--- src/rtl/mem_arbiter.sv ---
// -----------------------------------------------------------------------------
// mem_arbiter
//
// Shares one main-memory port between three requesters: the I-cache fill FSM,
// the D-cache fill FSM and the D-cache write-through (store) path.
// Fixed priority, decided only in IDLE: store > D-fill > I-fill.
//
// A store owns memory for exactly one cycle.
// A fill owns memory until FILL_WORDS read-valid beats have returned.
// At least one IDLE cycle separates consecutive owners.
//
// Request/done handshake (all three requesters):
//   - A requester raises x_req and holds it, with a stable address/data,
//     until it sees its done pulse (wr_done / ic_fill_done / dc_fill_done).
//   - A done pulse is high for exactly one cycle, in the cycle of the final
//     beat.
//   - A fill cannot be revoked. If x_req drops mid-fill, the grant still
//     holds until all FILL_WORDS valids arrive, because those reads are
//     already in flight.
//
// Ports
//   i_clk, i_rst_n            clock; asynchronous active-low reset
//   i_ic_req / i_ic_addr      I-fill request and word address
//   i_dc_req / i_dc_addr      D-fill request and word address
//   i_wr_req / i_wr_addr /
//   i_wr_data                 store request, address and data
//   i_memory_data_valid       read-data valid beat from memory
//   o_mem_en / o_mem_wr /
//   o_mem_addr / o_mem_wdata  memory command (zero when not driven)
//   o_ic_grant / o_dc_grant   registered fill-owner indication
//   o_ic_data_valid /
//   o_dc_data_valid           memory valid routed to the fill owner
//   o_ic_fill_done /
//   o_dc_fill_done / o_wr_done  one-cycle completion pulses
//   o_busy                    arbiter not in IDLE
//   o_dbg_state / o_dbg_rcnt  FSM state and return-beat counter (debug)
// -----------------------------------------------------------------------------
module mem_arbiter #(
    parameter int ADDR_W     = 16,
    parameter int DATA_W     = 16,
    parameter int FILL_WORDS = 8
) (
    input  logic                          i_clk,
    input  logic                          i_rst_n,
    input  logic                          i_ic_req,
    input  logic [ADDR_W-1:0]             i_ic_addr,
    input  logic                          i_dc_req,
    input  logic [ADDR_W-1:0]             i_dc_addr,
    input  logic                          i_wr_req,
    input  logic [ADDR_W-1:0]             i_wr_addr,
    input  logic [DATA_W-1:0]             i_wr_data,
    input  logic                          i_memory_data_valid,
    output logic                          o_mem_en,
    output logic                          o_mem_wr,
    output logic [ADDR_W-1:0]             o_mem_addr,
    output logic [DATA_W-1:0]             o_mem_wdata,
    output logic                          o_ic_grant,
    output logic                          o_dc_grant,
    output logic                          o_ic_data_valid,
    output logic                          o_dc_data_valid,
    output logic                          o_ic_fill_done,
    output logic                          o_dc_fill_done,
    output logic                          o_wr_done,
    output logic                          o_busy,
    output logic [1:0]                    o_dbg_state,
    output logic [$clog2(FILL_WORDS)-1:0] o_dbg_rcnt
);

    localparam int CNT_W = $clog2(FILL_WORDS);
    localparam logic [CNT_W-1:0] LAST_CNT = CNT_W'(FILL_WORDS - 1);

    typedef enum logic [1:0] {
        S_IDLE   = 2'd0,
        S_WRITE  = 2'd1,
        S_FILL_I = 2'd2,
        S_FILL_D = 2'd3
    } state_t;

    state_t           r_state;
    state_t           w_next_state;
    logic [CNT_W-1:0] r_rcnt;
    logic             r_ic_grant;
    logic             r_dc_grant;
    logic             w_in_fill;
    logic             w_last_beat;

    assign w_in_fill   = (r_state == S_FILL_I) || (r_state == S_FILL_D);
    // Final beat of a fill: a valid arriving while FILL_WORDS-1 beats are
    // already counted.
    assign w_last_beat = w_in_fill && i_memory_data_valid && (r_rcnt == LAST_CNT);

    // ---------------------------------------------------------------------
    // State register
    // ---------------------------------------------------------------------
    always_ff @(posedge i_clk or negedge i_rst_n) begin
        if (!i_rst_n) begin
            r_state <= S_IDLE;
        end else begin
            r_state <= w_next_state;
        end
    end

    // ---------------------------------------------------------------------
    // Next-state logic
    // ---------------------------------------------------------------------
    always_comb begin
        w_next_state = r_state;
        case (r_state)
            S_IDLE: begin
                if (i_wr_req) begin
                    w_next_state = S_WRITE;
                end else if (i_dc_req) begin
                    w_next_state = S_FILL_D;
                end else if (i_ic_req) begin
                    w_next_state = S_FILL_I;
                end
            end
            S_WRITE: begin
                w_next_state = S_IDLE;
            end
            S_FILL_I, S_FILL_D: begin
                // Requests are deliberately ignored here; only the final
                // beat ends a fill.
                if (w_last_beat) begin
                    w_next_state = S_IDLE;
                end
            end
            default: begin
                w_next_state = S_IDLE;
            end
        endcase
    end

    // ---------------------------------------------------------------------
    // Return-beat counter and registered grants
    // ---------------------------------------------------------------------
    always_ff @(posedge i_clk or negedge i_rst_n) begin
        if (!i_rst_n) begin
            r_rcnt     <= '0;
            r_ic_grant <= 1'b0;
            r_dc_grant <= 1'b0;
        end else begin
            // Holding the counter at zero in IDLE means every fill starts
            // from zero. It also means stray valids in IDLE or WRITE are
            // never counted.
            if (r_state == S_IDLE) begin
                r_rcnt <= '0;
            end else if (w_in_fill && i_memory_data_valid) begin
                // Wraps back to zero on the final beat.
                r_rcnt <= r_rcnt + CNT_W'(1);
            end
            r_ic_grant <= (w_next_state == S_FILL_I);
            r_dc_grant <= (w_next_state == S_FILL_D);
        end
    end

    // ---------------------------------------------------------------------
    // Output logic
    // ---------------------------------------------------------------------
    always_comb begin
        o_mem_en        = 1'b0;
        o_mem_wr        = 1'b0;
        o_mem_addr      = '0;
        o_mem_wdata     = '0;
        o_ic_data_valid = 1'b0;
        o_dc_data_valid = 1'b0;
        o_ic_fill_done  = 1'b0;
        o_dc_fill_done  = 1'b0;
        o_wr_done       = 1'b0;
        case (r_state)
            S_WRITE: begin
                o_mem_en    = 1'b1;
                o_mem_wr    = 1'b1;
                o_mem_addr  = i_wr_addr;
                o_mem_wdata = i_wr_data;
                o_wr_done   = 1'b1;
            end
            S_FILL_I: begin
                o_mem_en        = 1'b1;
                o_mem_addr      = i_ic_addr;
                o_ic_data_valid = i_memory_data_valid;
                o_ic_fill_done  = w_last_beat;
            end
            S_FILL_D: begin
                o_mem_en        = 1'b1;
                o_mem_addr      = i_dc_addr;
                o_dc_data_valid = i_memory_data_valid;
                o_dc_fill_done  = w_last_beat;
            end
            default: begin
            end
        endcase
    end

    assign o_ic_grant  = r_ic_grant;
    assign o_dc_grant  = r_dc_grant;
    assign o_busy      = (r_state != S_IDLE);
    assign o_dbg_state = r_state;
    assign o_dbg_rcnt  = r_rcnt;

endmodule
--- config.mk ---
export PLATFORM = asap7
export DESIGN_NAME = mem_arbiter
export DESIGN_NICKNAME = d
export VERILOG_FILES = /design/src/rtl/mem_arbiter.sv
export SDC_FILE = /design/constraint.sdc
export NUM_CORES = 1
export LEC_CHECK = 0
export BUFFER_PORTS_ARGS = -buffer_cell BUFx4_ASAP7_75t_R
export CORE_MARGIN = 0.5
export CORE_UTILIZATION = 24
export CORNER = BC
export CTS_BUF_LIST = BUFx8_ASAP7_75t_R
export DETAILED_ROUTE_END_ITERATION = 12
export GPL_TIMING_DRIVEN = 0
export PLACE_DENSITY_LB_ADDON = 0.08
export SLEW_MARGIN = 10
export SYNTH_ARGS = -nofsm -noshare
export SYNTH_HDL_FRONTEND = slang
export SYNTH_SLANG_ARGS = --single-unit
export TNS_END_PERCENT = 1
--- constraint.sdc ---
# times in ps, capacitances in fF
create_clock -name i_clk -period 194 [get_ports i_clk]
set_input_delay 19.4 -clock i_clk [delete_from_list [all_inputs] [get_ports i_clk]]
set_output_delay 19.4 -clock i_clk [all_outputs]
set_load 1 [all_outputs]
==> impl_metrics.yaml, run 1 <==
sta:
  worst_slack_ps: -2.43
  drv_slew: 0
  finalHoldViolCount: 0
  period_share_pct: 101
  fin_tns_setup_ps: -12.9
  finClkSkew_ps: 0.605
  setup_violations: 13
  tightest_slew_ps: 37.8
  fmax_ghz: 5.09
  relSlewSlack_pct: 88.2
  period_needed_ps: 196
  rsz0062_at_grt: "yes"
worst_setup_path:
  crit_required_ps: 175
  cp_common_cell: "BUFx6f"
  cp.arrival_ps: 177
  critical_path.cell_chain: "BUFx6f -> BUFx6f -> AND2x2 -> AO21x1 -> AO22x2 -> BUFx4"
  end_kind: "output port"
  crit_fanout: 10
  criticalPathCategory: "flop to output port"
  r2r_start: "o_dbg_state[1]"
  crit_path_start_kind: "flop"
  slowest_delay_ps: 41
  cp_slowest_cell: "DFFASRHQNx1"
  cp-startpoint: "o_dbg_state[1]"
place:
  dp_hpwl_microns: 412
  gp_congestion: 0.543
  io_buffer_count: 116
  place_inst: 303
grt:
  gr-total-overflow: 0
  first_global_vias: 1802
  grt_pass1_wl_microns: 817
  grt_usage_pct: 8.28
  grt_max_degree: 11
power_and_ir_drop:
  totalPowerFinal_mw: 1.12
  power.leakage_nw: 20.0
  ir_drop_uv: 7220
  powerDensity_mw_per_mm2: 38000
cts:
  cts_tree: "built"
  cts_max_level: 1
  cts-buffers-inserted: 3
  clk_latency_ps: 31
  cts_sinks: 7
  clkTransAtPathRegs_ps: 8
  cts-root-buf: "BUFx8"
  cts.path.max_buffers: 2
route:
  routed_via_density: 5.48
  wirelength_microns: 504
  drtAntennaViolNets: 0
  initialDrtViolationCount: 20
  vias: 1725
  dr_wl_m3_microns: 208
  wirelength_m2_microns: 186
  route.detailed.drc: 0
  wl_per_cell_microns: 1.60
  dr_wl_m4_microns: 72
  firstDrtPassIters: 2
synthesis:
  ys_seq_elements: 7
  synth-seq-area-share_pct: 18.6
  netlist_instances: 125
  avgSynthCellArea_sq_um: 0.114
  synth.distinct_cells: 28
  netlist_area_sq_um: 14.2
  synth_warnings: 1
floorplanning:
  die-area_sq_um: 75.7
  die_h_microns: 8.70
  coreArea_sq_um: 57.6
  die_w_microns: 8.70
  start_util_pct: 24.7
  pin_count: 117
  rows: 28
cells_and_area:
  syn_to_final_growth_pct: 107
  drive_gt1_share_pct: 72.2
  diodes: 0
  stdcell_count: 315
  nets: 330
status:
  status: "complete, but fails checks"
  violations: "negative setup slack"
min_path:
  min_path_type: "input port to async pin"
flow_run:
  drv_cap: 0
==> worst paths after layout <==
kind,to,slack [ps],cells past startpoint
max reg2reg,o_dc_grant,42,5
min,o_dc_grant,14,3
max in group asynchronous,o_dbg_rcnt[0],171,3
min reg2reg,o_dbg_rcnt[1],46,1
min in group i_clk,o_dbg_rcnt[1],17,3
max,o_mem_addr[14],-2,6
==> layer usage <==
metal | vias up | global-route usage (%) | part of all wire, %
M7 | - | 0 | 0
M3 | 147 | 14.6 | 41
M6 | 0 | 0 | 0
M1 | 706 | - | -
M2 | 829 | 17.2 | 37
M4 | 43 | 5.42 | 14
M5 | 0 | 3.57 | 7.1
==> state kept, by name, indices dropped and copies added, names as in the netlist <==
name / count
o_dc_grant: 1
o_dbg_state: 2
o_dbg_rcnt: 3
o_ic_grant: 1
==> cells in the mapped netlist, drive strengths merged <==
cell       count  area, sq um
AND5           1        0.117
AND4           1        0.102
AOI22          1        0.146
AND3          19         1.68
NAND2          1        0.146
OR2            1       0.0875
OA211          2        0.233
OA21           4        0.408
OR4            2        0.204
AO22          16         2.32
AND2          19         1.78
BUF           13         1.36
AO21          20         1.75
DFFASRHQN      7         2.65
OR5            1        0.117
OR3            1       0.0875
NOR2           6        0.525
TIEHI          1       0.0437
INV            9        0.481
==> placed cells by master, fill, tap and decap left out, drive strengths merged <==
cell type,count
AND2,19
AND3,19
AND4,1
AND5,1
AO21,20
AO22,16
AOI22,1
BUF,140
DFFASRHQN,7
INV,10
NAND2,1
NOR2,6
OA21,4
OA211,2
OR2,1
OR3,1
OR4,2
OR5,1
TIEHI,7
==> metrics by stage <==
stage               hold slack [ps]  utilization, %  cell area (sq um)  setup WS, ps
global route                   14.7            51.2               29.5         -5.55
finish                         14.1            51.2               29.5         -2.43
detailed placement             23.5            48.6               28.0          1.14
floorplan                      2.50               -               14.5          30.5
CTS                            14.1            51.1               29.4         -1.94
global placement               23.3            48.6               28.0          2.62
==> kinds of logic (layout without fill, tap and decap cells) <==
kind of cell	after synthesis	in the layout	share of synthesized area, %
AO/OA/AOI/OAI	43	43	34.1
flip-flops	7	7	18.6
AND/OR/NAND/NOR	52	52	34.0
buffers and inverters	22	150	12.9
other	1	7	0.307
==> power by group <==
group | total [mW] | leakage, nW | internal (mW) | switching, mW
registers | 0.120 | 0.827 | 0.0957 | 0.0243
logic | 0.905 | 18.7 | 0.562 | 0.343
clock network | 0.0945 | 0.473 | 0.0708 | 0.0237
==> repair_timing <==
item | CTS | global route
gates resized for setup | 8 | 2
setup buffers | 6 | 0
endpoints found under the setup margin | 38 | 18
hold buffers | 2 | 0
pin swaps | 1 | 0
endpoints found under the hold margin | 7 | 0
==> area by class of cell <==
class                      instances  area (sq um)
tap                               56          1.63
buffer                            13          1.49
fill                             343          28.1
inverter                           9         0.481
clock inverter                     1        0.0437
clock buffer                       3         0.525
tie                                7         0.306
multi-input combinational         95          9.71
timing repair buffer             124          12.7
sequential                         7          2.65
==> worst max-delay path: cells and delay by family (launching register included) <==
| family | cells | cell delay (ps) |
|---|---|---|
| AOI/OAI and AO/OA | 2 | 34 |
| DFF | 1 | 41 |
| and+or+nand+nor | 1 | 15 |
| buffers and inverters | 3 | 53 |
No activity file was read; power rests on OpenSTA's default activity.
==> inputs of run 2 (changes only) <==
--- a/config.mk
+++ b/config.mk
@@ -6,6 +6,7 @@
 export NUM_CORES = 1
 export LEC_CHECK = 0
 export BUFFER_PORTS_ARGS = -buffer_cell BUFx4_ASAP7_75t_R
+export CORE_ASPECT_RATIO = 1.4
 export CORE_MARGIN = 0.5
 export CORE_UTILIZATION = 24
 export CORNER = BC
@@ -13,6 +14,7 @@
 export DETAILED_ROUTE_END_ITERATION = 12
 export GPL_TIMING_DRIVEN = 0
 export PLACE_DENSITY_LB_ADDON = 0.08
+export REMOVE_ABC_BUFFERS = 1
 export SLEW_MARGIN = 10
 export SYNTH_ARGS = -nofsm -noshare
 export SYNTH_HDL_FRONTEND = slang
==> run 2 against run 1 <==
The flow still finishes with violations (negative setup slack). Total power is 7.8% lower. Utilization is 1.6 points lower. Combinational power down 9.9%.
==> impl_metrics.yaml, run 2 (synthesized netlist as in run 1, its figures left out) <==
min_path:
  min_path_type: "input port to async pin"
sta:
  period_needed_ps: 199
  relSlewSlack_pct: 83.8
  period_share_pct: 102
  finClkSkew_ps: 0.502
  finalHoldViolCount: 0
  worst_slack_ps: -4.73
  drv_slew: 0
  fmax_ghz: 5.03
  setup_violations: 18
  tightest_slew_ps: 51.7
  rsz0062_at_grt: "yes"
  fin_tns_setup_ps: -38.1
route:
  route.detailed.drc: 0
  firstDrtPassIters: 2
  initialDrtViolationCount: 33
  wl_per_cell_microns: 1.49
  drtAntennaViolNets: 0
  routed_via_density: 5.47
  vias: 1708
  wirelength_microns: 465
worst_setup_path:
  crit_fanout: 6
  crit_path_start_kind: "flop"
  end_kind: "output port"
  r2r_cells: 6
  cp_common_cell: "BUFx6f"
  critical_path.cell_chain: "BUFx6f -> BUFx6f -> OR5x1 -> NOR2x1 -> BUFx4f"
  r2r-end: "o_dbg_rcnt[0]"
  cp-startpoint: "o_dbg_state[1]"
  criticalPathCategory: "flop to output port"
  slowest_delay_ps: 46
  cp_slowest_cell: "OR5x1"
  r2r_start: "o_dbg_state[1]"
  rrSetupSlack_ps: 27
  crit_end: "o_ic_fill_done"
  cp.arrival_ps: 179
  crit_required_ps: 175
floorplanning:
  coreArea_sq_um: 57.3
  rows: 33
  die_h_microns: 10.1
  die-area_sq_um: 75.9
  start_util_pct: 24.9
  pin_count: 117
  die_w_microns: 7.51
cts:
  clkTransAtPathRegs_ps: 7
  clk_latency_ps: 31
  cts_max_level: 1
  cts_tree: "built"
  cts-buffers-inserted: 3
  cts.path.max_buffers: 2
  cts-root-buf: "BUFx8"
  cts_sinks: 7
grt:
  grt_pass1_wl_microns: 742
  grt_max_degree: 37
  first_global_vias: 1706
  gr-total-overflow: 0
  grt_usage_pct: 7.60
cells_and_area:
  final_cell_mix: "BUFx4, AO21x1, AND3x1"
  layout_commonest_cell: "BUFx4"
  nFillCells: 310
  drive_gt1_share_pct: 70.3
  syn_to_final_growth_pct: 99.7
  diodes: 0
  stdcell_count: 312
  final_util_pct: 49.6
  largest_reg_flops: 3
  nets: 317
status:
  status: "complete, but fails checks"
  violations: "negative setup slack"
place:
  io_buffer_count: 116
  gp_congestion: 0.567
  dp_hpwl_microns: 352
  place_inst: 300
power_and_ir_drop:
  power.leakage_nw: 18.5
  powerDensity_mw_per_mm2: 36300
  ir_drop_uv: 9410
flow_run:
  drv_cap: 0
[run 2: cell count changes in the layout (fill, tap and decap cells not counted)]
cell / delta
BUFx2: -3
BUFx3: -4
INVx3: -1
OR5x2: -1
OR5x1: +1
BUFx4f: -2
BUFx6f: -4
INVx5: +1
[run 2: worst min-delay path by stage]
| stage | startpoint | endpoint | slack, ps | depth (start not counted) |
|---|---|---|---|---|
| global placement | i_rst_n | o_dbg_state[1] | 23 | 1 |
| finish | i_rst_n | o_dbg_state[1] | 14 | 3 |
| detailed placement | i_rst_n | o_dbg_state[1] | 23 | 1 |
| CTS | i_rst_n | o_dbg_state[1] | 14 | 3 |
| floorplan | i_rst_n | o_dbg_rcnt[0] | 2 | 0 |
| global route | i_rst_n | o_dbg_state[1] | 15 | 3 |
[run 2: cell type report]
class	instances	area, sq um	share of cell area, %
clock buffer	3	0.525	1.85
clock inverter	1	0.0437	0.154
inverter	9	0.510	1.80
multi-input combinational	95	9.70	34.1
sequential	7	2.65	9.34
tap	66	1.92	6.77
tie	7	0.306	1.08
timing repair buffer	124	12.8	44.9
[run 2: through the flow]
step	hold WS, ps	instance area (sq um)	total power [mW]	worst slack, ps
finish	13.7	28.4	1.03	-4.73
global route	14.7	28.4	1.07	-10.2
floorplan	2.50	13.1	0.575	-37.6
detailed placement	22.9	26.9	0.912	-93.4
global placement	23.0	26.9	0.914	-95.1
CTS	13.8	28.3	1.04	-5.92
[run 2: where the power goes]
part | switching (mW) | internal [mW]
sequential | 0.0288 | 0.0958
combinational | 0.323 | 0.492
clock | 0.0222 | 0.0707
[run 2: worst max-delay path, delay by kind of cell (launching register included)]
family | cells | cell delay, ps
buf+inv | 3 | 47
flops | 1 | 41
simple gates | 2 | 59
[run 2: routing by layer]
| metal | track usage [%] | wire [microns] | up-vias |
|---|---|---|---|
| M7 | 0 | 0 | - |
| M4 | 5.45 | 68 | 66 |
| M2 | 14.1 | 148 | 815 |
| M5 | 4.08 | 42 | 0 |
| M1 | - | - | 680 |
| M3 | 13.9 | 205 | 147 |
| M6 | 0 | 0 | 0 |
[run 2: timing repair]
action / CTS / global route
hold endpoints to repair: 7 / 0
setup endpoints to repair: 49 / 19
gates cloned: 1 / 0
pin swaps: 2 / 2
setup buffers: 5 / 0
hold buffers: 2 / 0
resized for setup: 5 / 2
==> inputs of run 3 (changes only) <==
--- a/config.mk
+++ b/config.mk
@@ -6,6 +6,8 @@
 export NUM_CORES = 1
 export LEC_CHECK = 0
 export BUFFER_PORTS_ARGS = -buffer_cell BUFx4_ASAP7_75t_R
+export CELL_PAD_IN_SITES_DETAIL_PLACEMENT = 1
+export CELL_PAD_IN_SITES_GLOBAL_PLACEMENT = 1
 export CORE_ASPECT_RATIO = 1.4
 export CORE_MARGIN = 0.5
 export CORE_UTILIZATION = 24
==> run 3 against run 2 <==
The run still ends with negative setup slack unresolved. Critical path depth shrank 2. Fmax decreased by 1.6%. Cell count up 1.6%. First-iteration DRC count fell by 18%. Largest cell class unchanged. Sequential power is 3% higher. Clock power rose by 2.6%. Via count increased by 0.70%.
==> impl_metrics.yaml, run 3 (synthesized netlist as in run 1, its figures left out) <==
cts:
  clkTransAtPathRegs_ps: 8
  clk_latency_ps: 32
  cts_max_level: 1
  cts-buffers-inserted: 3
  cts_sinks: 7
  cts.path.max_buffers: 2
  cts_tree: "built"
  cts-root-buf: "BUFx8"
sta:
  fin_tns_setup_ps: -155
  rsz0062_at_grt: "yes"
  drv_slew: 0
  finClkSkew_ps: 1.03
  tightest_slew_ps: 70.4
  relSlewSlack_pct: 78.0
  worst_slack_ps: -7.91
  period_share_pct: 104
  fmax_ghz: 4.95
  finalHoldViolCount: 0
  period_needed_ps: 202
  setup_violations: 36
floorplanning:
  pin_count: 117
  die_h_microns: 10.1
  die_w_microns: 7.51
  die-area_sq_um: 75.9
  coreArea_sq_um: 57.3
  rows: 33
  start_util_pct: 24.9
worst_setup_path:
  cp_slowest_cell: "DFFASRHQNx1"
  crit_fanout: 36
  end_kind: "output port"
  cp.arrival_ps: 183
  criticalPathCategory: "flop to output port"
  crit_required_ps: 175
  cp-startpoint: "o_dbg_state[0]"
  r2r_start: "o_dbg_state[1]"
  slowest_delay_ps: 63
  critical_path.cell_chain: "INVx5 -> AO22x2 -> BUFx4"
  crit_path_start_kind: "flop"
route:
  wl_per_cell_microns: 1.64
  vias: 1720
  wirelength_microns: 519
  routed_via_density: 5.43
  initialDrtViolationCount: 27
  drtAntennaViolNets: 0
  firstDrtPassIters: 3
  route.detailed.drc: 0
place:
  place_area_sq_um: 26.9
  gp_congestion: 0.571
  dp_slack_ps: -91.7
  dp_hpwl_microns: 387
  io_buffer_count: 116
cells_and_area:
  diodes: 0
  drive_gt1_share_pct: 70.9
  nFillCells: 444
  final_area_sq_um: 29.5
  nets: 322
  final_cell_mix: "BUFx4, AO21x1, AND3x1"
  largest_reg_flops: 3
  layout_commonest_cell: "BUFx4"
  syn_to_final_growth_pct: 107
status:
  violations: "negative setup slack"
  status: "complete, but fails checks"
power_and_ir_drop:
  powerDensity_mw_per_mm2: 37600
  pwr-share-clk_pct: 8.6
  internal-power_uw: 707
  totalPowerFinal_mw: 1.11
  power_frac_seq_pct: 11.7
  combPwrFrac_pct: 79.7
  ir_drop_uv: 5130
  switching_share_pct: 36.1
  power.leakage_nw: 19.8
  switching_power_uw: 400
grt:
  first_global_vias: 1927
  grt_max_degree: 37
  grt_usage_pct: 8.58
  gr-total-overflow: 0
  grt_pass1_wl_microns: 820
flow_run:
  drv_cap: 0
min_path:
  min_path_type: "input port to async pin"
## run 3: cell types whose count changed in the layout (fill, tap and decap cells not counted)
| cell | before | now |
|---|---|---|
| BUFx2 | 3 | 2 |
| BUFx4f | 2 | 3 |
| INVx4 | 1 | 0 |
| BUFx6f | 4 | 8 |
| BUFx3 | 1 | 8 |
| AND2x4 | 2 | 9 |
| BUFx4 | 114 | 107 |
| INVx6 | 0 | 1 |
| AND2x2 | 17 | 11 |
## run 3: through the flow
stage	utilization [%]	hold slack, ps	cells
global route	51.5	12.9	317
detailed placement	47.0	23.0	300
CTS	50.0	12.9	315
finish	51.5	12.5	317
floorplan	-	2.50	118
global placement	47.0	22.8	300
## run 3: power groups by stage
| stage | Sequential [mW] | Clock [mW] | Combinational, mW |
|---|---|---|---|
| after CTS | 0.128 | 0.0960 | 0.841 |
| after floorplan | 0.170 | 0 | 0.405 |
| after global placement | 0.186 | 0 | 0.729 |
| final | 0.129 | 0.0954 | 0.882 |
| after detailed placement | 0.185 | 0 | 0.730 |
| after global routing | 0.132 | 0.0978 | 0.921 |
## run 3: critical path, delay by kind of cell (launching register included)
family,cells,cell delay (ps)
flops,1,63
buf+inv,2,40
compound gates,1,31
## run 3: area by class of cell
type                    count  area, sq um  share of cell area (%)
clock inverters             1       0.0437                   0.148
inverters                   9        0.539                    1.83
tie cells                   7        0.306                    1.04
well taps                  66         1.92                    6.53
flip-flops and latches      7         2.65                    9.01
multi-input cells          96         10.2                    34.6
repair buffers            128         13.3                    45.1
clock buffers               3        0.525                    1.78
## run 3: final timing paths
check,end,slack (ps),depth (start not counted)
worst max-delay path,o_mem_addr[9],-8,3
worst min-delay path,o_dbg_rcnt[1],12,3
worst max register to register,o_dbg_rcnt[0],28,6
worst min register to register,o_dbg_rcnt[1],46,1
max in group asynchronous,o_ic_grant,171,3
min in group i_clk,o_dbg_rcnt[1],16,3
## run 3: layer usage
layer	vias to the layer above	global-route usage, %	wire [microns]
M1	691	-	-
M3	152	17.3	245
M2	802	14.6	161
M7	-	0	0
M5	0	4.66	44
M6	0	0	0
M4	75	5.50	67
## run 3: timing repair
action | 4_1_cts | 5_1_grt
endpoints found under the setup margin | 49 | 37
pin swaps | 3 | 9
hold endpoints to repair | 7 | 0
setup buffers | 8 | 2
gates cloned | 1 | 0
hold buffers | 2 | 0
gates resized for setup | 4 | 22
